**src/rtl/div_sequencer_if.sv**
```systemverilog
// Handshake and data bundle between the execute stage and the divide sequencer.
// The master side is the decode/control path; the slave side is the sequencer.
interface div_sequencer_if #(
    parameter int XLEN = 64
);
    logic            start_i;
    logic [1:0]      op_i;
    logic            word_i;
    logic [XLEN-1:0] a_i;
    logic [XLEN-1:0] b_i;
    logic            flush_i;
    logic            stall_o;
    logic            busy_o;
    logic            done_o;
    logic [XLEN-1:0] result_o;

    modport master (
        output start_i, op_i, word_i, a_i, b_i, flush_i,
        input  stall_o, busy_o, done_o, result_o
    );

    modport slave (
        input  start_i, op_i, word_i, a_i, b_i, flush_i,
        output stall_o, busy_o, done_o, result_o
    );
endinterface

```
**src/rtl/div_sequencer.sv**
```systemverilog
// Multi-cycle radix-2 restoring divider for DIV/DIVU/REM/REMU and their W forms.
// One quotient bit per cycle; the pipeline is stalled until the result is ready.
//
//   state  | meaning
//   -------+-----------------------------------------------------------------
//   S_IDLE | waiting for an op; latches operands on start_i & ~flush_i
//   S_CALC | one restoring iteration per cycle, counter runs N..1
//   S_FIN  | sign fix and quotient/remainder select, registers result_o
module div_sequencer #(
    parameter int XLEN = 64
) (
    input  logic          clk_i,
    input  logic          arst_i,
    div_sequencer_if.slave bus
);
    localparam int CW = $clog2(XLEN) + 1;

    typedef enum logic [1:0] {
        S_IDLE = 2'd0,
        S_CALC = 2'd1,
        S_FIN  = 2'd2
    } state_t;

    state_t          state_q;
    logic [CW-1:0]   cnt_q;
    logic [XLEN-1:0] rem_q;
    logic [XLEN-1:0] quo_q;
    logic [XLEN-1:0] dsr_q;
    logic            is_rem_q;
    logic            word_q;
    logic            neg_quo_q;
    logic            neg_rem_q;
    logic            done_q;
    logic [XLEN-1:0] result_q;

    logic            signed_op;
    logic [XLEN-1:0] a_ext;
    logic [XLEN-1:0] b_ext;
    logic [XLEN-1:0] a_min;
    logic            a_neg;
    logic            b_neg;
    logic [XLEN-1:0] a_mag;
    logic [XLEN-1:0] b_mag;
    logic [XLEN-1:0] a_align;
    logic            b_zero;
    logic            ovf;
    logic [CW-1:0]   n_init;

    logic [XLEN:0]   trial;
    logic            qbit;
    logic [XLEN-1:0] rem_d;
    logic [XLEN-1:0] quo_d;

    logic [XLEN-1:0] quo_fix;
    logic [XLEN-1:0] rem_fix;
    logic [XLEN-1:0] sel;
    logic [XLEN-1:0] result_d;

    // Issue-cycle operand conditioning: effective-width extension, magnitudes, special cases
    always_comb begin
        signed_op = ~bus.op_i[0];
        if (bus.word_i) begin
            a_ext  = signed_op ? {{(XLEN-32){bus.a_i[31]}}, bus.a_i[31:0]}
                               : {{(XLEN-32){1'b0}}, bus.a_i[31:0]};
            b_ext  = signed_op ? {{(XLEN-32){bus.b_i[31]}}, bus.b_i[31:0]}
                               : {{(XLEN-32){1'b0}}, bus.b_i[31:0]};
            a_min  = {{(XLEN-31){1'b1}}, {31{1'b0}}};
            n_init = CW'(32);
        end else begin
            a_ext  = bus.a_i;
            b_ext  = bus.b_i;
            a_min  = {1'b1, {(XLEN-1){1'b0}}};
            n_init = CW'(XLEN);
        end
        a_neg   = signed_op & a_ext[XLEN-1];
        b_neg   = signed_op & b_ext[XLEN-1];
        a_mag   = a_neg ? -a_ext : a_ext;
        b_mag   = b_neg ? -b_ext : b_ext;
        b_zero  = (b_ext == '0);
        ovf     = signed_op & (a_ext == a_min) & (&b_ext);
        // W dividends are left-aligned so the 32 iterations consume the meaningful bits first
        a_align = bus.word_i ? (a_mag << 32) : a_mag;
    end

    // One restoring step: shift the next dividend bit in and try subtracting the divisor
    always_comb begin
        trial = {rem_q, quo_q[XLEN-1]} - {1'b0, dsr_q};
        qbit  = ~trial[XLEN];
        rem_d = qbit ? trial[XLEN-1:0] : {rem_q[XLEN-2:0], quo_q[XLEN-1]};
        quo_d = {quo_q[XLEN-2:0], qbit};
    end

    // Final sign correction, quotient/remainder select and W-result sign extension
    always_comb begin
        quo_fix  = neg_quo_q ? -quo_q : quo_q;
        rem_fix  = neg_rem_q ? -rem_q : rem_q;
        sel      = is_rem_q ? rem_fix : quo_fix;
        result_d = word_q ? {{(XLEN-32){sel[31]}}, sel[31:0]} : sel;
    end

    // Sequencer FSM with its counter, datapath registers and registered outputs
    always_ff @(posedge clk_i or posedge arst_i) begin
        if (arst_i) begin
            state_q   <= S_IDLE;
            cnt_q     <= '0;
            rem_q     <= '0;
            quo_q     <= '0;
            dsr_q     <= '0;
            is_rem_q  <= 1'b0;
            word_q    <= 1'b0;
            neg_quo_q <= 1'b0;
            neg_rem_q <= 1'b0;
            done_q    <= 1'b0;
            result_q  <= '0;
        end else begin
            done_q <= 1'b0;
            case (state_q)
                S_IDLE: begin
                    // start_i is still high in the done cycle for the op just finished
                    if (bus.start_i && !bus.flush_i && !done_q) begin
                        is_rem_q <= bus.op_i[1];
                        word_q   <= bus.word_i;
                        dsr_q    <= b_mag;
                        if (b_zero) begin
                            quo_q     <= '1;
                            rem_q     <= a_ext;
                            neg_quo_q <= 1'b0;
                            neg_rem_q <= 1'b0;
                            state_q   <= S_FIN;
                        end else if (ovf) begin
                            quo_q     <= a_ext;
                            rem_q     <= '0;
                            neg_quo_q <= 1'b0;
                            neg_rem_q <= 1'b0;
                            state_q   <= S_FIN;
                        end else begin
                            quo_q     <= a_align;
                            rem_q     <= '0;
                            neg_quo_q <= a_neg ^ b_neg;
                            neg_rem_q <= a_neg;
                            cnt_q     <= n_init;
                            state_q   <= S_CALC;
                        end
                    end
                end
                S_CALC: begin
                    if (bus.flush_i) begin
                        state_q <= S_IDLE;
                    end else begin
                        rem_q <= rem_d;
                        quo_q <= quo_d;
                        cnt_q <= cnt_q - CW'(1);
                        if (cnt_q == CW'(1)) begin
                            state_q <= S_FIN;
                        end
                    end
                end
                S_FIN: begin
                    if (!bus.flush_i) begin
                        result_q <= result_d;
                        done_q   <= 1'b1;
                    end
                    state_q <= S_IDLE;
                end
                default: state_q <= S_IDLE;
            endcase
        end
    end

    assign bus.busy_o   = (state_q != S_IDLE);
    assign bus.done_o   = done_q;
    assign bus.result_o = result_q;
    // Released in the done cycle so the pipeline advances; forced low while in reset
    assign bus.stall_o  = ~arst_i & ~done_q &
                          ((bus.start_i & ~bus.flush_i & (state_q == S_IDLE)) |
                           (state_q == S_CALC) | (state_q == S_FIN));
endmodule
```
**src/flat_wrapper.sv**
```systemverilog
// flat-port wrapper written by rule: the top's interface ports become plain ports
module div_sequencer_flat 
#(
    parameter int XLEN = 64
)
  (clk_i, arst_i, bus_start_i, bus_op_i, bus_word_i, bus_a_i, bus_b_i, bus_flush_i, bus_stall_o, bus_busy_o, bus_done_o, bus_result_o);
  div_sequencer_if #(.XLEN(XLEN)) bus_i ();
  input  logic clk_i;
  input  logic arst_i;
  input wire logic [$bits(bus_i.start_i)-1:0] bus_start_i;
  input wire logic [$bits(bus_i.op_i)-1:0] bus_op_i;
  input wire logic [$bits(bus_i.word_i)-1:0] bus_word_i;
  input wire logic [$bits(bus_i.a_i)-1:0] bus_a_i;
  input wire logic [$bits(bus_i.b_i)-1:0] bus_b_i;
  input wire logic [$bits(bus_i.flush_i)-1:0] bus_flush_i;
  output wire logic [$bits(bus_i.stall_o)-1:0] bus_stall_o;
  output wire logic [$bits(bus_i.busy_o)-1:0] bus_busy_o;
  output wire logic [$bits(bus_i.done_o)-1:0] bus_done_o;
  output wire logic [$bits(bus_i.result_o)-1:0] bus_result_o;
  assign bus_i.start_i = bus_start_i;
  assign bus_i.op_i = bus_op_i;
  assign bus_i.word_i = bus_word_i;
  assign bus_i.a_i = bus_a_i;
  assign bus_i.b_i = bus_b_i;
  assign bus_i.flush_i = bus_flush_i;
  assign bus_stall_o = bus_i.stall_o;
  assign bus_busy_o = bus_i.busy_o;
  assign bus_done_o = bus_i.done_o;
  assign bus_result_o = bus_i.result_o;
  div_sequencer #(.XLEN(XLEN)) u_core (.clk_i(clk_i), .arst_i(arst_i), .bus(bus_i));
endmodule
```
**config.mk**
```make
export PLATFORM = ihp-sg13g2
export DESIGN_NAME = div_sequencer_flat
export DESIGN_NICKNAME = d
export VERILOG_FILES = /design/src/rtl/div_sequencer_if.sv /design/src/rtl/div_sequencer.sv /design/src/flat_wrapper.sv
export SDC_FILE = /design/constraint.sdc
export NUM_CORES = 1
export LEC_CHECK = 0
export BUFFER_PORTS_ARGS = -buffer_cell sg13g2_buf_2
export CORE_MARGIN = 22
export CORE_UTILIZATION = 30
export DETAILED_ROUTE_END_ITERATION = 12
export GPL_ROUTABILITY_DRIVEN = 0
export MAX_ROUTING_LAYER = Metal4
export PLACE_DENSITY = 0.52
export SLEW_MARGIN = 20
export SYNTH_ARGS = -nofsm -noshare
export SYNTH_HDL_FRONTEND = slang
export SYNTH_SLANG_ARGS = --single-unit
```
**constraint.sdc**
```tcl
create_clock -name clk_i -period 5.85 [get_ports clk_i]
set_clock_uncertainty 0.05 [all_clocks]
set_input_delay 0.585 -clock clk_i [delete_from_list [all_inputs] [get_ports clk_i]]
set_output_delay 0.585 -clock clk_i [all_outputs]
set_load 0.02 [all_outputs]
```
==> results.cfg, run 1 <==
[drt]
vias = 23200
wl_per_cell_um = 35.3
dr_wl_metal4_um = 4670
drt-metal2-wl_um = 54900
vias_per_cell = 6.56
dr.pass1.iters = 5
routed_wl_um = 124000
drtIter0Drc = 1300
route.detailed.drc = 0
ant_nets = 0
wl_metal3_um = 64900

[die]
core_um2 = 144000
rows = 100
die-area_um2 = 180000
die_w_um = 424
ios = 202
start_util_pct = 30.2
taps = 0
die_y_um = 424

[cts]
cts_resized = 0
cts_buffers = 43
htreeDepth = 3
cts_tree = built
clock-sinks = 270
cts-root-buf = buf_16
cts_setup_buffers = 0
clock_latency_ps = 290
cts.path.max_buffers = 3
cts.hold.buffers_added = 0
path_clk_slew_ps = 30

[finish]
area_delta_synth_final_pct = 5.56
final_common_cell = o21ai_1
drive_gt1_share_pct = 8.02
nNetsFinal = 3658
utilization_pct = 31.9
final_cell_mix = 469 x o21ai_1, 436 x nand2_1, 289 x buf_1

[yosys]
avgSynthCellArea_um2 = 12.6
synth-main-ff-cell = dfrbpq_1
synth.distinct_cells = 36
yosys_warnings = 1
synth_nets = 3590
netlist_area_um2 = 43400
seq_area_frac_synth_pct = 30.5
netlist_instances = 3455
yosys_register_bits = 270

[sta]
hold_viol = 0
fin_crit_ps = 4020
drv_fanout = 0
slew_violations = 0
grt_setup_unrepaired = no
fmax_mhz = 249
worst_pin_slew_ps = 1010
finalCritPeriodShare_pct = 68.8
slew_headroom_pct = 59.6
setup_viol = 0
finalSetupTns_ps = 0

[critical_path]
end_kind = register
critical_path.max_stage_delay_ps = 350
cp-start-kind = primary input
required_ps = 5960
cpMostUsedCell = and4_1
worstPathMaxFanout = 8
critPathKind = primary input to register
critPathBufInv = 4
crit_path_top_delay_cell = or4_1
worstPathCellList = buf_2, or4_1, nor4_2, and4_1, and4_1, and4_1, and4_1, nand4_1, or4_1, or3_1, or3_1, nor2_2, buf_1, buf_1, buf_1, nand3_1, nand2_1
crit_family = simple AND/OR/NAND/NOR gates
cp.arrival_ps = 4140

[pwr]
p_int_mw = 6.62
pwr-share-clk_pct = 17.4
ir_worst_vdd_mv = 9.07
combPwrFrac_pct = 43.0
power.total_mw = 10.6
switchingPower_mw = 3.99
powerDensity_nw_per_um2 = 232
switching_share_pct = 37.6
power_leakage_nw = 6280
pwr-share-seq_pct = 39.5

[run]
drv_cap = 0

[grt]
grt_pass1_vias = 23500
grt_overflow = 0
grt_pass1_wl_um = 177000
grt_max_degree = 9
antenna_found_initial = 1
gr-usage-all-layers_pct = 12.1

[hold_path]
min_path_type = register to register

[placed_design]
port_buffers = 201
hpwl_um = 106000

[run_status]
status = complete, no violations
## synth_stat cells (all sizes together) (89+ instances only)
cell,n,area [µm²]
buf,470,3770
a22oi,99,1070
inv,142,773
nand2,439,3200
nor2,237,1730
nand3,95,862
nor2b,89,807
o21ai,469,4250
xor2,103,1500
nor3,100,965
xnor2,235,3410
dfrbpq,270,13200
a21oi,202,1850
nand2b,110,1010
## registers in the layout (all words and copies together) (netlist names)
signal / cells
u_core.dsr_q: 64
u_core.rem_q: 64
u_core.state_q: 2
u_core.neg_quo_q: 1
u_core.bus.done_o: 1
u_core.bus.result_o: 64
u_core.cnt_q: 7
u_core.quo_q: 64
u_core.neg_rem_q: 1
u_core.word_q: 1
u_core.is_rem_q: 1
## power by group through the flow
stage	Combinational (mW)	Sequential, mW	Clock, mW
finish	4.57	4.20	1.85
global route	5.09	4.30	1.92
CTS	4.57	4.20	1.86
detailed placement	4.56	4.22	0
global placement	4.54	4.22	0
floorplan	3.77	3.82	0
## final cells by class
cell class              instances  area (µm²)
fillers                      9839       97900
multi-input cells            2573       25600
flip-flops and latches        270       13200
repair buffers                493        3950
clock buffers                  49        2220
inverters                     142         773
clock inverters                 1        7.26
diodes                          1        5.44
## worst paths after layout
path / depth (start not counted) / slack, ps / from / endpoint
min reg2reg: 2 / 230 / u_core.bus.result_o[6] / u_core.bus.result_o[6]
max reg2reg: 17 / 1990 / u_core.rem_q[25] / u_core.rem_q[4]
max: 17 / 1830 / bus_b_i[1] / u_core.rem_q[9]
min in group asynchronous: 2 / 720 / arst_i / u_core.cnt_q[5]
max in group asynchronous: 7 / 3750 / arst_i / u_core.quo_q[6]
min: 2 / 230 / u_core.bus.result_o[6] / u_core.bus.result_o[6]
## per-layer routing
metal	share of wire [%]	GRT usage [%]
Metal3	52	16.4
Metal5	0	-
Metal4	3.7	0.250
Metal2	44	18.5
## worst min-delay path, delay by kind of cell, from the launching register on
kind               cells  cell delay, ps
AOI/OAI and AO/OA      1              40
DFF                    1             170
and+or+nand+nor        1              40
## kinds of logic after synthesis
| group | share of synthesized area, % |
|---|---|
| buf+inv | 10.5 |
| xor+xnor | 11.3 |
| simple gates | 26.8 |
| compound gates | 19.9 |
| mux | 1.09 |
| flops | 30.5 |
## metrics by stage
stage / hold slack, ps / worst slack, ps / instance area, µm² / instances
final: 229 / 1830 / 45800 / 3529
after global routing: 245 / 1610 / 45800 / 3529
after CTS: 232 / 1900 / 45800 / 3528
after detailed placement: 225 / 1550 / 43600 / 3478
after global placement: 223 / 1660 / 43600 / 3478
after floorplan: 212 / 448 / 43400 / 3455
No activity file was read; power rests on OpenSTA's default activity.
==> inputs of run 2 (changes only) <==
--- a/config.mk
+++ b/config.mk
@@ -5,13 +5,14 @@
 export SDC_FILE = /design/constraint.sdc
 export NUM_CORES = 1
 export LEC_CHECK = 0
+export ABC_AREA = 1
 export BUFFER_PORTS_ARGS = -buffer_cell sg13g2_buf_2
 export CORE_MARGIN = 22
 export CORE_UTILIZATION = 30
 export DETAILED_ROUTE_END_ITERATION = 12
 export GPL_ROUTABILITY_DRIVEN = 0
 export MAX_ROUTING_LAYER = Metal4
-export PLACE_DENSITY = 0.52
+export PLACE_DENSITY = 0.54
 export SLEW_MARGIN = 20
 export SYNTH_ARGS = -nofsm -noshare
 export SYNTH_HDL_FRONTEND = slang
==> constraint.sdc (replaced) <==
create_clock -name clk_i -period 3.3 [get_ports clk_i]
set_clock_uncertainty 0.05 [all_clocks]
set_input_delay 0.33 -clock clk_i [delete_from_list [all_inputs] [get_ports clk_i]]
set_output_delay 0.33 -clock clk_i [all_outputs]
set_load 0.02 [all_outputs]
==> run 2 against run 1 <==
Net effect:
- the run now ends with negative setup slack unresolved
- cell count up 19%
- combinational power up 92%
- first-iteration DRC count down 3.9%
- flip-flop and latch count unchanged
- clock power up 76%
- sequential share of layout area down 2.5 points
- global-route usage up 0.81 points
- critical path depth up 25
- synthesized cell count down 0.75%
- worst hold slack worse by 23 ps
- routed wire length up 2.0%
- total power up 81%
- critical path type unchanged
==> results.cfg, run 2 <==
[critical_path]
required_ps = 3390
critical_path.max_stage_delay_ps = 170
critPathKind = primary input to register
cpMostUsedCell = nor2_2
cp.arrival_ps = 4130
crit_path_top_delay_cell = nand4_1
worstPathMaxFanout = 8
end_kind = register
cp-start-kind = primary input

[sta]
slew_headroom_pct = 76.5
fin_crit_ps = 4030
slew_violations = 0
drv_fanout = 0
worst_pin_slew_ps = 589
setup_viol = 187
hold_viol = 0
finalCritPeriodShare_pct = 122
grt_setup_unrepaired = yes
finalSetupTns_ps = -107840
fin_ws_ps = -735
holdWs_ps = 206
fmax_mhz = 248

[finish]
final_common_cell = buf_1
drive_gt1_share_pct = 15.1
area_delta_synth_final_pct = 19.7
fin_area_um2 = 50100
utilization_pct = 36.3
final_cells = 4196
final_cell_mix = 640 x buf_1, 500 x nand2_1, 427 x a21oi_1
nNetsFinal = 4326
antennaDiodeCount = 0

[cts]
htreeDepth = 3
path_clk_slew_ps = 30
clock_latency_ps = 290
cts.path.max_buffers = 3
clock-sinks = 270
cts_buffers = 43
cts-root-buf = buf_16
cts_tree = built
cts.hold.buffers_added = 0

[pwr]
ir_worst_vdd_mv = 15.0
power.total_mw = 19.2
powerDensity_nw_per_um2 = 383
power_leakage_nw = 5730

[grt]
grt_pass1_vias = 25500
gr-usage-all-layers_pct = 12.9
grt_pass1_wl_um = 184000
grt_max_degree = 9
grt_overflow = 0
antenna_found_initial = 0

[hold_path]
min_path_type = primary input to register

[die]
die-area_um2 = 174000
rows = 98
core_um2 = 138000
start_util_pct = 30.3
die_w_um = 417
taps = 0
ios = 202
die_y_um = 417

[run_status]
violations = negative setup slack
status = finished with violations

[yosys]
netlist_area_um2 = 41800
synth-main-ff-cell = dfrbpq_1
avgSynthCellArea_um2 = 12.2
synth.top_cell.area_share_pct = 31.6
synth_top_area_cell = dfrbpq_1
synth_nets = 3564
yosys-top-cells-area = dfrbpq_1 32%, a21oi_1 11%, nand2_1 9.3%
synth.distinct_cells = 37
synthTopCellsByCount = 538 x nand2_1, 491 x a21oi_1, 392 x inv_1
yosys_register_bits = 270
seq_area_frac_synth_pct = 31.6
netlist_instances = 3429
yosys_warnings = 1
synth_most_common_cell = nand2_1

[placed_design]
hpwl_um = 107000
place_ws_ps = -1080
dp_cells = 4039
placed_area_um2 = 46100
port_buffers = 201

[drt]
ant_nets = 0
dr.pass1.iters = 5
routed_wl_um = 127000
route.detailed.drc = 0
wl_metal3_um = 63200
vias_per_cell = 5.94
drtIter0Drc = 1249
vias = 24900
wl_per_cell_um = 30.3
drt-metal2-wl_um = 56600
dr_wl_metal4_um = 7210

[run]
drv_cap = 0
run 2: cell count changes after synthesis, moves of 96 or more:
cell	delta
a21oi_1	+292
inv_1	+250
buf_1	-274
nor2_1	+103
xnor2_1	-96
o21ai_1	-226
nand2_1	+102
run 2: timing repair:
item / in CTS / in global routing
setup endpoints to repair: 183 / 202
pin swaps: 50 / 95
cloned: 0 / 0
endpoints found under the hold margin: 0 / 0
gates resized for setup: 51 / 119
setup buffers: 135 / 46
run 2: kinds of logic (layout without fill, tap and decap cells):
kind of cell              count (synthesis)  after routing  share of synthesized area (%)
buffers and inverters                   681           1448                           13.7
xor gates and xnor gates                184            184                           6.38
DFF                                     270            270                           31.6
AOI/OAI and AO/OA                       967            967                           22.3
muxes                                     7              7                          0.304
and+or+nand+nor                        1320           1320                           25.8
run 2: metal layers:
layer | up-vias | part of all wire, % | global-route usage (%)
Metal3 | 628 | 50 | 16.9
Metal1 | 13100 | - | -
Metal4 | 0 | 5.7 | 1.03
Metal2 | 11200 | 45 | 19.8
Metal5 | - | 0 | -
run 2: final timing paths:
check	from	to	slack, ps	cells after the start
setup / recovery	bus_b_i[2]	u_core.quo_q[15]	-730	42
hold / removal	bus_op_i[1]	u_core.is_rem_q	210	3
setup reg to reg	u_core.rem_q[0]	u_core.bus.result_o[59]	-500	36
hold reg to reg	u_core.bus.result_o[45]	u_core.bus.result_o[45]	240	2
max in group asynchronous	arst_i	u_core.dsr_q[15]	1960	6
min in group asynchronous	arst_i	u_core.state_q[1]	320	2
run 2: worst max-delay path: cells and delay by family:
kind                   cells  cell delay [ps]
AND/OR/NAND/NOR           34             3010
buffers and inverters      6              590
AO/OA/AOI/OAI              2              160
run 2: final cells by class:
cell class / instances / area [µm²]
clock inverters: 1 / 7.26
repair buffers: 952 / 8480
fillers: 9283 / 88100
flip-flops and latches: 270 / 13200
inverters: 446 / 2640
clock buffers: 49 / 2220
multi-input cells: 2478 / 23500
run 2: where the power goes:
group          switching (mW)  internal [mW]
logic                    5.40           3.39
clock network            1.09           2.16
registers               0.770           6.36
total                    7.26           11.9
==> inputs of run 3 (changes only) <==
--- a/config.mk
+++ b/config.mk
@@ -7,12 +7,12 @@
 export LEC_CHECK = 0
 export ABC_AREA = 1
 export BUFFER_PORTS_ARGS = -buffer_cell sg13g2_buf_2
-export CORE_MARGIN = 22
 export CORE_UTILIZATION = 30
 export DETAILED_ROUTE_END_ITERATION = 12
 export GPL_ROUTABILITY_DRIVEN = 0
 export MAX_ROUTING_LAYER = Metal4
 export PLACE_DENSITY = 0.54
+export RECOVER_POWER = 50
 export SLEW_MARGIN = 20
 export SYNTH_ARGS = -nofsm -noshare
 export SYNTH_HDL_FRONTEND = slang
==> run 3 against run 2 <==
Net effect:
- utilization fell by 0.18 points
- combinational power fell by 1%
- sequential share of layout area rose by 0.13 points
- the flow still finishes with violations (negative setup slack)
- clock power barely moved
- worst hold slack got worse by 23 ps
==> results.cfg, run 3 (same netlist as run 2, synthesis figures left out) <==
[run_status]
status = finished with violations
violations = negative setup slack

[grt]
grt_overflow = 0
grt_pass1_vias = 24800
gr-usage-all-layers_pct = 13.0
antenna_found_initial = 0
grt_pass1_wl_um = 179000
grt_max_degree = 9

[cts]
clock_latency_ps = 290
path_clk_slew_ps = 30
cts_tree = built
clock-sinks = 270
htreeDepth = 3
cts-root-buf = buf_16
cts.path.max_buffers = 3
cts_buffers = 43

[finish]
final_cell_mix = 629 x buf_1, 502 x nand2_1, 398 x a21oi_1
utilization_pct = 36.1
final_common_cell = buf_1
fin_area_um2 = 49800
final_cells = 4117
area_delta_synth_final_pct = 19.1
antennaDiodeCount = 0
nNetsFinal = 4247
drive_gt1_share_pct = 14.4

[pwr]
combPwrFrac_pct = 45.5
powerDensity_nw_per_um2 = 383
switching_share_pct = 38.2
power.total_mw = 19.1
power_leakage_nw = 5750
ir_worst_vdd_mv = 18.7
p_int_mw = 11.8
switchingPower_mw = 7.29
pwr-share-seq_pct = 37.3
pwr-share-clk_pct = 17.2

[hold_path]
whs_path_depth = 3
min_path_type = primary input to register

[sta]
hold_viol = 0
drv_fanout = 0
slew_headroom_pct = 77.9
worst_pin_slew_ps = 555
finalCritPeriodShare_pct = 116
fin_ws_ps = -523
grt_setup_unrepaired = yes
holdWs_ps = 183
finalSetupTns_ps = -71510
fmax_mhz = 262
slew_violations = 0
fin_crit_ps = 3820
setup_viol = 175

[drt]
routed_wl_um = 125000
route.detailed.drc = 0
dr.pass1.iters = 5
vias_per_cell = 5.99
vias = 24700
wl_per_cell_um = 30.4
ant_nets = 0
drtIter0Drc = 1313

[die]
die_y_um = 408
ios = 202
start_util_pct = 30.3
core_um2 = 138000
taps = 0
die_w_um = 408
rows = 98
die-area_um2 = 167000

[placed_design]
hpwl_um = 106000
port_buffers = 201
placed_area_um2 = 45800
place_ws_ps = -1040
dp_cells = 4014

[critical_path]
critical_path.max_stage_delay_ps = 210
cp.arrival_ps = 3940
end_kind = register
crit_path_top_delay_cell = dfrbpq_2
cp-start-kind = register
worstPathMaxFanout = 4
cpMostUsedCell = nor2_2
critPathKind = register to register
required_ps = 3410
ff2ff_path_depth = 36

[run]
drv_cap = 0
## run 3: power by group through the flow
stage	Sequential, mW	Combinational (mW)	Clock (mW)
after floorplan	7.07	5.85	0
after global placement	7.15	8.52	0
after detailed placement	7.15	8.56	0
after CTS	7.13	8.62	3.28
after global routing	7.27	9.72	3.41
final	7.13	8.69	3.28
## run 3: layer usage
layer   track usage, %  wire length (µm)  vias up
Metal3            17.6             63500      602
Metal4           0.446              5880        0
Metal5               -                 0        -
Metal2            20.0             55900    11200
Metal1               -                 -    12900
## run 3: final cells by class
| cell class | count | area, µm² |
|---|---|---|
| Fill cell | 9293 | 88300 |
| Multi-Input combinational cell | 2478 | 23700 |
| Sequential cell | 270 | 13200 |
| Timing Repair Buffer | 873 | 8080 |
| Inverter | 446 | 2630 |
| Clock buffer | 49 | 2220 |
| Clock inverter | 1 | 7.26 |
## run 3: critical path: cells and delay by family, from the launching register on
| kind | cells | cell delay [ps] |
|---|---|---|
| AND/OR/NAND/NOR | 29 | 2800 |
| flip-flops | 1 | 210 |
| buffers and inverters | 2 | 220 |
| AO/OA/AOI/OAI | 5 | 420 |
## run 3: worst paths after layout
| path | start | endpoint | slack, ps |
|---|---|---|---|
| max | u_core.rem_q[0] | u_core.bus.result_o[59] | -520 |
| min | bus_op_i[1] | u_core.is_rem_q | 180 |
| max reg2reg | u_core.rem_q[0] | u_core.bus.result_o[59] | -520 |
| min reg2reg | u_core.bus.result_o[33] | u_core.bus.result_o[33] | 240 |
| max in group asynchronous | arst_i | u_core.rem_q[17] | 1630 |
| min in group asynchronous | arst_i | u_core.cnt_q[0] | 400 |
## run 3: timing repair
action,CTS,global route
gates resized for setup,22,187
pin swaps,17,112
setup endpoints to repair,191,197
setup buffers,6,52
gates cloned,0,0
hold buffers,0,0
